File: src/rtl/gt_sar_search_4b.sv
// gt_sar_search_4b
// Successive-approximation controller that recovers an unknown 4-bit target
// by querying an external greater-than comparator. The block drives the
// comparator's in1 operand with a trial value and reads back gt, which is
// high when target > trial. The target is resolved MSB-first, one bit per
// cycle, over four search cycles.
//
// Ports:
//   clk    in   rising-edge clock
//   rst_n  in   asynchronous active-low reset
//   start  in   begin a search (accepted in IDLE or DONE only)
//   gt     in   comparator answer for the current guess (target > guess)
//   guess  out  [3:0] trial value for the comparator's in1
//   busy   out  high during the four search cycles
//   done   out  high for the single cycle in which result becomes valid
//   result out  [3:0] recovered target, held until the next search completes
module gt_sar_search_4b (
  input  logic       clk,
  input  logic       rst_n,
  input  logic       start,
  input  logic       gt,
  output logic [3:0] guess,
  output logic       busy,
  output logic       done,
  output logic [3:0] result
);

  typedef enum logic [1:0] {
    IDLE   = 2'd0,
    SEARCH = 2'd1,
    DONE   = 2'd2
  } state_t;

  state_t     state, state_nx;
  logic [1:0] idx, idx_nx;
  logic [3:0] acc, acc_nx;
  logic [3:0] result_nx;
  logic [3:0] cand;

  // Candidate value: bits already resolved plus the bit under test.
  function automatic logic [3:0] candidate(input logic [3:0] a, input logic [1:0] i);
    candidate = a | (4'b0001 << i);
  endfunction

  always_ff @(posedge clk or negedge rst_n) begin
    if (!rst_n) begin
      state  <= IDLE;
      idx    <= 2'd0;
      acc    <= 4'd0;
      result <= 4'd0;
    end else begin
      state  <= state_nx;
      idx    <= idx_nx;
      acc    <= acc_nx;
      result <= result_nx;
    end
  end

  always_comb begin
    state_nx  = state;
    idx_nx    = idx;
    acc_nx    = acc;
    result_nx = result;
    guess     = 4'd0;
    cand      = candidate(acc, idx);

    case (state)
      IDLE: begin
        if (start) begin
          state_nx = SEARCH;
          acc_nx   = 4'd0;
          idx_nx   = 2'd3;
        end
      end

      SEARCH: begin
        // Asking "target > cand-1" is the same as "target >= cand". cand is
        // never zero, so the subtraction cannot wrap.
        guess = cand - 4'd1;
        if (gt) begin
          acc_nx = cand;
        end
        if (idx != 2'd0) begin
          idx_nx = idx - 2'd1;
        end else begin
          state_nx  = DONE;
          // Include the bit resolved in this final cycle.
          result_nx = gt ? cand : acc;
        end
      end

      DONE: begin
        if (start) begin
          state_nx = SEARCH;
          acc_nx   = 4'd0;
          idx_nx   = 2'd3;
        end else begin
          state_nx = IDLE;
        end
      end

      default: begin
        state_nx = IDLE;
      end
    endcase
  end

  // Pure state decodes, so both are glitch-free and mutually exclusive.
  assign busy = (state == SEARCH);
  assign done = (state == DONE);

endmodule
File: config.mk
export PLATFORM = asap7
export DESIGN_NAME = gt_sar_search_4b
export DESIGN_NICKNAME = d
export VERILOG_FILES = /design/src/rtl/gt_sar_search_4b.sv
export SDC_FILE = /design/constraint.sdc
export NUM_CORES = 1
export LEC_CHECK = 0
export BUFFER_PORTS_ARGS = -buffer_cell BUFx2_ASAP7_75t_R
export CAP_MARGIN = 25
export CORE_MARGIN = 1.5
export CORE_UTILIZATION = 56
export CORNER = TC
export CTS_BUF_LIST = BUFx4_ASAP7_75t_R
export DETAILED_ROUTE_END_ITERATION = 6
export PLACE_DENSITY = 0.81
export SYNTH_ARGS = -nofsm -noshare
export SYNTH_HDL_FRONTEND = slang
export SYNTH_SLANG_ARGS = --single-unit
File: constraint.sdc
# times in ps, capacitances in fF
create_clock -name clk -period 220 [get_ports clk]
set_input_delay 22 -clock clk [delete_from_list [all_inputs] [get_ports clk]]
set_output_delay 22 -clock clk [all_outputs]
set_load 1 [all_outputs]
==> impl_metrics.yaml, run 1 <==
run_status:
  status: "complete, but fails checks"
  violations: "setup timing"
placement:
  place_inst: 125
  hpwl_microns: 144
  preCtsSetupSlack_ps: 5.72
  place_congestion: 0.499
  io_buffers: 13
setup_path:
  reg2reg_to: "result[0]"
  path_max_fanout: 6
  crit_path_end_kind: "output pin"
  worstSetupPathType: "reg -> out"
  cp-start-kind: "flop"
  ff2ff_path_depth: 6
  worstReg2RegStart: "idx[1]"
  required_ps: 198
  cp.arrival_ps: 234
  r2r_slack_ps: -9
layout:
  antenna_cells: 0
  area_growth_pct: 36.7
  fin_nets: 113
  final_util_pct: 79.0
  layout-drive-gt1-share_pct: 44.9
  n_fill_cell: 75
  fin_cells: 137
clock_network:
  cts_tree: "built"
  tritoncts.num_buffers: 3
  path_clk_slew_ps: 15
  htreeDepth: 1
  clkSinkCount: 12
  cts_buffer_depth: 2
  clkLatencyLatePin_ps: 48
  root_buffer: "BUFx4"
logic_synthesis:
  ys_seq_elements: 12
  synth_commonest_cells: "12 x DFFASRHQNx1, 11 x INVx1, 9 x OA21x2"
  ys_types: 23
  avgSynthCellArea_sq_um: 0.139
  yosysTopAreaCell: "DFFASRHQNx1"
  synth_area_sq_um: 9.74
  synth_simple_gate_area_share_pct: 21.3
  yosys_warnings: 1
  synth_compound_area_share_pct: 20.4
  netlist.area_leader.share_pct: 46.7
  async_reset_ff_share_pct: 100
  synth.area.top_cells: "DFFASRHQNx1 47%, OA21x2 9.4%, NAND2x1 5.4%"
  synth_xor_area_share_pct: 0
  synth_comb_area_leader: "simple AND/OR/NAND/NOR gates"
  seq_area_frac_synth_pct: 46.7
  synth.most_common_cell: "DFFASRHQNx1"
  synth_cells: 70
  synthAdderAreaFrac_pct: 0
  synth_ff_type: "DFFASRHQNx1"
sta:
  finalCritPeriodShare_pct: 116
  skew_ps: 1.54
  fmax_mhz: 3910
  rsz0062_at_grt: "true"
  slew_viol_final: 0
  worst_slack_ps: -35.6
  final_hold_viol_count: 0
  tightest_slew_ps: 54.6
  fin_crit_ps: 256
  timing.slew.headroom_pct: 82.9
  holdWs_ps: 1.66
  setup_viol: 8
global_route:
  use_m4_pct: 2.31
  m2_usage_pct: 10.5
  grt_max_degree: 13
  grt_util_m3_pct: 9.77
  grt_overflow_total: 0
  busiest_layer: "M2"
  gr-usage-all-layers_pct: 5.04
  grt_pass1_vias: 703
  grt_pass1_wl_microns: 322
min_path:
  hp-class: "in -> reg"
  min_path_cells: 2
  hold-path-endpoint: "state[0]"
  hold_start: "start"
floorplan:
  die_area_sq_um: 51.4
  die_y_microns: 7.17
  die_x_microns: 7.17
  core-area_sq_um: 16.8
  io_pins: 14
  rows: 15
  initial_core_util_pct: 57.8
routing:
  wire_per_inst_microns: 1.50
  vias: 770
  via_per_inst: 5.62
  dr.pass1.iters: 2
  ant_nets: 0
  drt_wl_total_microns: 206
  drtIter0Drc: 12
  drc_errors: 0
job:
  drv_cap: 0
pwr:
  powerDensity_mw_per_mm2: 34700
  p_leak_nw: 9.24
  max-vdd-ir-drop_uv: 11500
  power_w: 0.000462
[flip-flops by register name, indices dropped and copies added (netlist names)]
| register | flops |
|---|---|
| result | 4 |
| idx | 2 |
| state | 2 |
| acc | 4 |
[placed cells by master (no fill, tap or decap), drive strengths merged, types with 4 or more instances in the layout]
cell / count
BUF: 30
INV: 13
DFFASRHQN: 12
TIEHI: 12
OA21: 9
NAND2: 7
AND4: 5
AND3: 4
[worst max-delay path: stages (launching register included)]
cell	delay, ps
DFFASRHQNx1	68
BUFx3	30
NAND2x1	10
OA211x2	36
OA21x2	24
BUFx3	17
[layer usage]
metal / up-vias / routed length, microns / share of wire (%)
M4: 12 / 18 / 8.7
M3: 49 / 107 / 52
M6: 0 / 0 / 0
M5: 0 / 7 / 3.4
M2: 414 / 72 / 35
M7: - / 0 / 0
M1: 295 / - / -
[worst max path at each step]
| stage | from | end | slack [ps] | cells after the start |
|---|---|---|---|---|
| final | idx[0] | guess[1] | -36 | 5 |
| after global routing | acc[0] | guess[1] | -41 | 5 |
| after CTS | acc[0] | guess[1] | -37 | 5 |
| after detailed placement | idx[0] | guess[1] | 6 | 5 |
| after global placement | idx[0] | guess[1] | 6 | 5 |
| after floorplan | state[0] | acc[1] | 9 | 5 |
[stage by stage]
stage | instance area [sq um] | setup TNS, ps
6_report | 13.3 | -139
5_1_grt | 13.3 | -189
4_1_cts | 13.0 | -111
3_5_place_dp | 12.0 | 0
3_3_place_gp | 12.0 | 0
2_1_floorplan | 10.2 | 0
[area by class of cell]
class | count | area, sq um | area share [%]
Tap cell | 30 | 0.875 | 6.57
Inverter | 13 | 0.612 | 4.60
Sequential cell | 12 | 4.55 | 34.2
Timing Repair Buffer | 27 | 2.32 | 17.4
Multi-Input combinational cell | 40 | 4.13 | 31.0
Clock buffer | 3 | 0.306 | 2.30
Tie cell | 12 | 0.525 | 3.94
[where the power goes]
| group | switching, W | internal, W |
|---|---|---|
| sequential | 0.0000239 | 0.000104 |
| combinational | 0.000129 | 0.000161 |
| clock | 0.0000196 | 0.0000245 |
| total | 0.000172 | 0.000290 |
[cell families after synthesis]
logic type,after synthesis
and+or+nand+nor,22
buffers and inverters,17
DFF,12
AOI/OAI and AO/OA,18
other,1
[what timing repair did]
action | in CTS | in global routing
resized for setup | 6 | 4
endpoints found under the hold margin | 12 | 0
setup buffers | 5 | 2
pin swaps | 6 | 2
hold buffers | 2 | 0
setup endpoints to repair | 5 | 9
Power figures use the tool's default switching activity.
==> run 2: changes to the inputs <==
--- a/config.mk
+++ b/config.mk
@@ -13,6 +13,7 @@
 export CTS_BUF_LIST = BUFx4_ASAP7_75t_R
 export DETAILED_ROUTE_END_ITERATION = 6
 export PLACE_DENSITY = 0.81
+export SKIP_LAST_GASP = 1
 export SYNTH_ARGS = -nofsm -noshare
 export SYNTH_HDL_FRONTEND = slang
 export SYNTH_SLANG_ARGS = --single-unit
==> constraint.sdc (replaced) <==
# times in ps, capacitances in fF
create_clock -name clk -period 249 [get_ports clk]
set_input_delay 24.9 -clock clk [delete_from_list [all_inputs] [get_ports clk]]
set_output_delay 24.9 -clock clk [all_outputs]
set_load 1 [all_outputs]
==> run 2 against run 1 <==
- the flow still finishes with violations (setup timing)
- die area stayed put
- clock skew is 0.31 ps higher
- register-to-register slack better by 17 ps
- final cell count stayed put
- final area is 0.99% lower
- hold slack better by 1.3 ps
- non-clock buffer count stayed put
- worst setup slack better by 26 ps
- critical path depth stayed put
- sequential power is 14% lower
- via count is 0.13% lower
- largest power group unchanged
==> impl_metrics.yaml, run 2 (synthesized netlist as in run 1, its figures left out) <==
placement:
  post_dp_cell_area_sq_um: 11.7
  place_inst: 122
  hpwl_microns: 135
  place_congestion: 0.500
  io_buffers: 13
sta:
  fin_crit_ps: 259
  final_hold_viol_count: 0
  finalCritPeriodShare_pct: 104
  setup_viol: 3
  timing.slew.headroom_pct: 76.3
  rsz0062_at_grt: "true"
  tightest_slew_ps: 75.7
  fmax_mhz: 3860
  slew_viol_final: 0
  skew_ps: 1.85
  worst_slack_ps: -9.80
floorplan:
  rows: 15
  io_pins: 14
  die_x_microns: 7.17
  core-area_sq_um: 16.8
  die_y_microns: 7.17
  initial_core_util_pct: 57.8
  die_area_sq_um: 51.4
setup_path:
  slowest_stage: "DFFASRHQNx1"
  cp-start-kind: "flop"
  slowest_delay_ps: 77
  critPathBufInv: 1
  cpLargestDelayFamily: "flip-flops"
  worstSetupPathType: "reg -> out"
  required_ps: 224
  path_max_fanout: 5
  cp.arrival_ps: 234
  crit_path_end_kind: "output pin"
  path_cells: "NAND2x1 -> OR2x2 -> OAI21x1 -> OA21x2 -> BUFx3"
global_route:
  grt_util_m3_pct: 9.52
  grt_overflow_total: 0
  m2_usage_pct: 10.2
  use_m4_pct: 1.65
  grt_max_degree: 13
  busiest_layer: "M2"
  gr-usage-all-layers_pct: 4.87
  grt_pass1_wl_microns: 316
  grt_pass1_vias: 706
layout:
  fin_nets: 113
  fin_cells: 137
  largest_registers: "acc (4), result (4)"
  antenna_cells: 0
  area_growth_pct: 35.3
  final_common_cell: "BUFx3"
  layout-drive-gt1-share_pct: 43.0
  final_cell_area_sq_um: 13.2
  most-common-layout-cells: "13 x BUFx3, 12 x DFFASRHQNx1, 12 x TIEHIx1, 12 x BUFx2, 11 x INVx1"
run_status:
  violations: "setup timing"
  status: "complete, but fails checks"
clock_network:
  root_buffer: "BUFx4"
  clkLatencyLatePin_ps: 48
  htreeDepth: 1
  tritoncts.num_buffers: 3
  clkSinkCount: 12
  path_clk_slew_ps: 16
  cts_buffer_depth: 2
  cts_tree: "built"
routing:
  via_per_inst: 5.61
  vias: 769
  wire_per_inst_microns: 1.34
  ant_nets: 0
  drtIter0Drc: 35
  dr.pass1.iters: 2
  drt_wl_total_microns: 184
  drc_errors: 0
pwr:
  seqPwrFrac_pct: 27.6
  power.share.clock_pct: 9.8
  p_switching_w: 0.000147
  intPower_w: 0.000250
  max-vdd-ir-drop_uv: 8240
  powerDensity_mw_per_mm2: 30100
  swShare_pct: 37.0
  p_leak_nw: 9.02
  pwr-share-comb_pct: 62.6
min_path:
  hp-class: "in -> reg"
job:
  drv_cap: 0
==> run 2: path summary, 6_finish.rpt <==
path                           start        end  slack [ps]  depth (start not counted)
hold / removal                 start   state[0]           3                          2
min in group asynchronous      rst_n   state[0]           8                          3
max in group asynchronous      rst_n  result[2]         225                          3
setup / recovery              acc[0]   guess[1]         -10                          5
setup reg to reg              idx[1]  result[0]           8                          6
hold reg to reg            result[2]  result[2]          71                          2
==> run 2: repair_timing <==
action	CTS	global route
setup buffers	7	4
hold buffers	2	0
pin swaps	4	2
resized for setup	2	4
endpoints found under the hold margin	12	0
endpoints found under the setup margin	4	6
==> run 2: per-stage QoR <==
step                      TNS [ps]  hold slack, ps  util, %  power, W  setup slack [ps]
after floorplan                  0            3.74        -  0.000281              38.2
after global placement           0            30.1     69.6  0.000315              22.8
after detailed placement         0            29.9     69.6  0.000317              22.8
after CTS                    -34.4            2.51     76.1  0.000384             -12.6
after global routing         -45.5            1.66     78.3  0.000414             -16.2
final                        -20.1            2.96     78.3  0.000397             -9.80
==> run 2: power groups by stage <==
stage               logic, W  registers, W  clock network, W
floorplan           0.000169      0.000112                 0
global placement    0.000191      0.000125                 0
detailed placement  0.000192      0.000125                 0
CTS                 0.000234      0.000110         0.0000394
global route        0.000260      0.000112         0.0000420
finish              0.000249      0.000110         0.0000387
==> run 2: area by class of cell <==
cell class | instances | area [sq um]
inverter | 13 | 0.598
tap | 30 | 0.875
multi-input combinational | 40 | 4.05
fill | 91 | 3.66
timing repair buffer | 27 | 2.27
sequential | 12 | 4.55
tie | 12 | 0.525
clock buffer | 3 | 0.306
==> run 2: layer usage <==
| metal | wire length, microns | share of wire, % |
|---|---|---|
| M2 | 71 | 39 |
| M3 | 89 | 48 |
| M4 | 13 | 7.1 |
| M5 | 9 | 4.9 |
| M6 | 0 | 0 |
| M7 | 0 | 0 |
==> run 3: changes to the inputs <==
--- a/config.mk
+++ b/config.mk
@@ -5,14 +5,16 @@
 export SDC_FILE = /design/constraint.sdc
 export NUM_CORES = 1
 export LEC_CHECK = 0
+export ABC_AREA = 1
 export BUFFER_PORTS_ARGS = -buffer_cell BUFx2_ASAP7_75t_R
 export CAP_MARGIN = 25
 export CORE_MARGIN = 1.5
-export CORE_UTILIZATION = 56
+export CORE_UTILIZATION = 57
 export CORNER = TC
 export CTS_BUF_LIST = BUFx4_ASAP7_75t_R
 export DETAILED_ROUTE_END_ITERATION = 6
-export PLACE_DENSITY = 0.81
+export PLACE_DENSITY_LB_ADDON = 0.3
+export SKIP_CTS_REPAIR_TIMING = 1
 export SKIP_LAST_GASP = 1
 export SYNTH_ARGS = -nofsm -noshare
 export SYNTH_HDL_FRONTEND = slang
==> run 3 against run 2 <==
- the flow still finishes with violations (setup timing)
- critical path depth grew 1
- final area grew 8.6%
- largest power group unchanged
- clock skew down 0.085 ps
- combinational power rose by 17%
- sequential share of layout area decreased by 2.7 points
- worst setup slack better by 3.5 ps
- synthesized cell count rose by 11%
- non-clock buffer count fell by 1
- first-iteration DRC count down 71%
- register-to-register slack better by 17 ps
==> impl_metrics.yaml, run 3 <==
routing:
  drtIter0Drc: 10
  drc_errors: 0
  drt_wl_total_microns: 226
  m3_length_microns: 124
  ant_nets: 0
  vias: 848
  wire_per_inst_microns: 1.54
  dr.pass1.iters: 3
  wl_m4_microns: 20
  via_per_inst: 5.77
  routedLengthm2_microns: 75
placement:
  io_buffers: 13
  preCtsSetupSlack_ps: 23.8
  hpwl_microns: 150
  place_congestion: 0.469
  place_inst: 133
logic_synthesis:
  synth.most_common_cell: "DFFASRHQNx1"
  netlist.area_leader.share_pct: 43.2
  synth_area_sq_um: 10.5
  synth_ff_type: "DFFASRHQNx1"
  seq_area_frac_synth_pct: 43.2
  ys_seq_elements: 12
  synth_cells: 78
  synth.area.top_cells: "DFFASRHQNx1 43%, OAI21x1 11%, NOR2x1 9.1%"
  async_reset_ff_share_pct: 100
  synth_commonest_cells: "12 x DFFASRHQNx1, 11 x INVx1, 11 x NOR2x1"
  ys_types: 17
  yosysTopAreaCell: "DFFASRHQNx1"
  avgSynthCellArea_sq_um: 0.135
  yosys_warnings: 1
floorplan:
  die_area_sq_um: 53.3
  die_y_microns: 7.30
  die_x_microns: 7.30
  rows: 15
  io_pins: 14
  initial_core_util_pct: 61.0
  core-area_sq_um: 17.3
setup_path:
  cp-start-kind: "flop"
  required_ps: 224
  slowest_stage: "DFFASRHQNx1"
  slowest_delay_ps: 65
  cp.arrival_ps: 230
  path_max_fanout: 3
  worstSetupPathType: "reg -> out"
  path_cells: "BUFx3 -> NAND2x2 -> NAND2x2 -> NOR2x1 -> OA21x2 -> BUFx3"
  critPathBufInv: 2
  crit_path_end_kind: "output pin"
  cpLargestDelayFamily: "flip-flops"
clock_network:
  tritoncts.num_buffers: 3
  cts_buffer_depth: 2
  cts_tree: "built"
  htreeDepth: 1
  clkLatencyLatePin_ps: 48
  root_buffer: "BUFx4"
  path_clk_slew_ps: 16
  clkSinkCount: 12
layout:
  final_common_cell: "BUFx3"
  most-common-layout-cells: "13 x BUFx3, 12 x DFFASRHQNx1, 12 x TIEHIx1, 12 x BUFx2, 11 x NOR2x1"
  area_growth_pct: 35.8
  fin_nets: 123
  antenna_cells: 0
  fin_cells: 147
  largest_registers: "acc (4), result (4)"
  layout-drive-gt1-share_pct: 37.6
global_route:
  grt_overflow_total: 0
  grt_max_degree: 13
  grt_pass1_wl_microns: 296
  gr-usage-all-layers_pct: 4.60
  grt_pass1_vias: 695
run_status:
  violations: "setup timing"
  status: "complete, but fails checks"
sta:
  setup_viol: 3
  timing.slew.headroom_pct: 83.4
  slew_viol_final: 0
  worst_slack_ps: -6.35
  rsz0062_at_grt: "true"
  skew_ps: 1.76
  final_hold_viol_count: 0
  fin_crit_ps: 255
  finalSetupTns_ps: -11.8
  fmax_mhz: 3920
  finalCritPeriodShare_pct: 103
  tightest_slew_ps: 53.0
min_path:
  hp-class: "in -> async"
pwr:
  powerDensity_mw_per_mm2: 29700
  max-vdd-ir-drop_uv: 10500
  p_leak_nw: 9.92
job:
  drv_cap: 0
-- run 3: changes by cell type after synthesis, moves of 4 or more --
cell,delta
AND3x1,-4
AND4x1,-5
AOI21x1,+5
NOR2x1,+11
OA21x2,-8
OAI21x1,+9
-- run 3: path summary, 6_finish.rpt --
| check | cells after the start | slack (ps) | startpoint | to |
|---|---|---|---|---|
| worst max-delay path | 6 | -6 | idx[1] | guess[1] |
| worst min register to register | 3 | 72 | result[2] | result[2] |
| worst min-delay path | 3 | 8 | rst_n | idx[0] |
| worst max register to register | 7 | 24 | idx[1] | result[2] |
| max in group asynchronous | 3 | 225 | rst_n | result[3] |
| min in group clk | 3 | 14 | gt | acc[2] |
-- run 3: where the power goes --
group	leakage, nW	switching, W	internal [W]
Combinational	7.65	0.000170	0.000122
Clock	0.358	0.0000180	0.0000217
Sequential	1.91	0.0000153	0.0000786
-- run 3: cell families (layout without fill, tap and decap cells) --
| kind of cell | count (synthesis) | in the layout | synth area share (%) |
|---|---|---|---|
| AOI/OAI and AO/OA | 22 | 22 | 23.1 |
| buffers and inverters | 17 | 45 | 8.85 |
| and+or+nand+nor | 26 | 26 | 24.5 |
| other | 1 | 12 | 0.415 |
| DFF | 12 | 12 | 43.2 |
-- run 3: worst register-to-register path: cells and delay by family (launching register included) --
kind            cells  stage delay, ps
simple gates        3              65
flops               1              67
compound gates      1              11
buf+inv             3              63
-- run 3: metal layers --
layer | up-vias | GRT usage [%] | part of all wire, %
M5 | 0 | 2.06 | 2.7
M1 | 306 | - | -
M7 | - | 0 | 0
M6 | 0 | 0 | 0
M3 | 61 | 9.45 | 55
M4 | 9 | 2.19 | 8.8
M2 | 472 | 8.77 | 33
-- run 3: metrics by stage --
| stage | hold WS [ps] | util [%] | instance area, sq um | power, W |
|---|---|---|---|---|
| 2_1_floorplan | 3.74 | - | 11.0 | 0.000290 |
| 3_3_place_gp | 30.5 | 74.5 | 12.9 | 0.000332 |
| 3_5_place_dp | 30.3 | 74.5 | 12.9 | 0.000336 |
| 4_1_cts | -22.1 | 76.3 | 13.2 | 0.000374 |
| 5_1_grt | 8.17 | 82.9 | 14.3 | 0.000438 |
| 6_report | 8.19 | 82.9 | 14.3 | 0.000425 |
-- run 3: final cells by class --
cell class	count	area, sq um
Clock buffer	3	0.306
Fill cell	69	2.96
Inverter	16	0.831
Multi-Input combinational cell	48	5.07
Sequential cell	12	4.55
Tap cell	30	0.875
Tie cell	12	0.525
Timing Repair Buffer	26	2.16
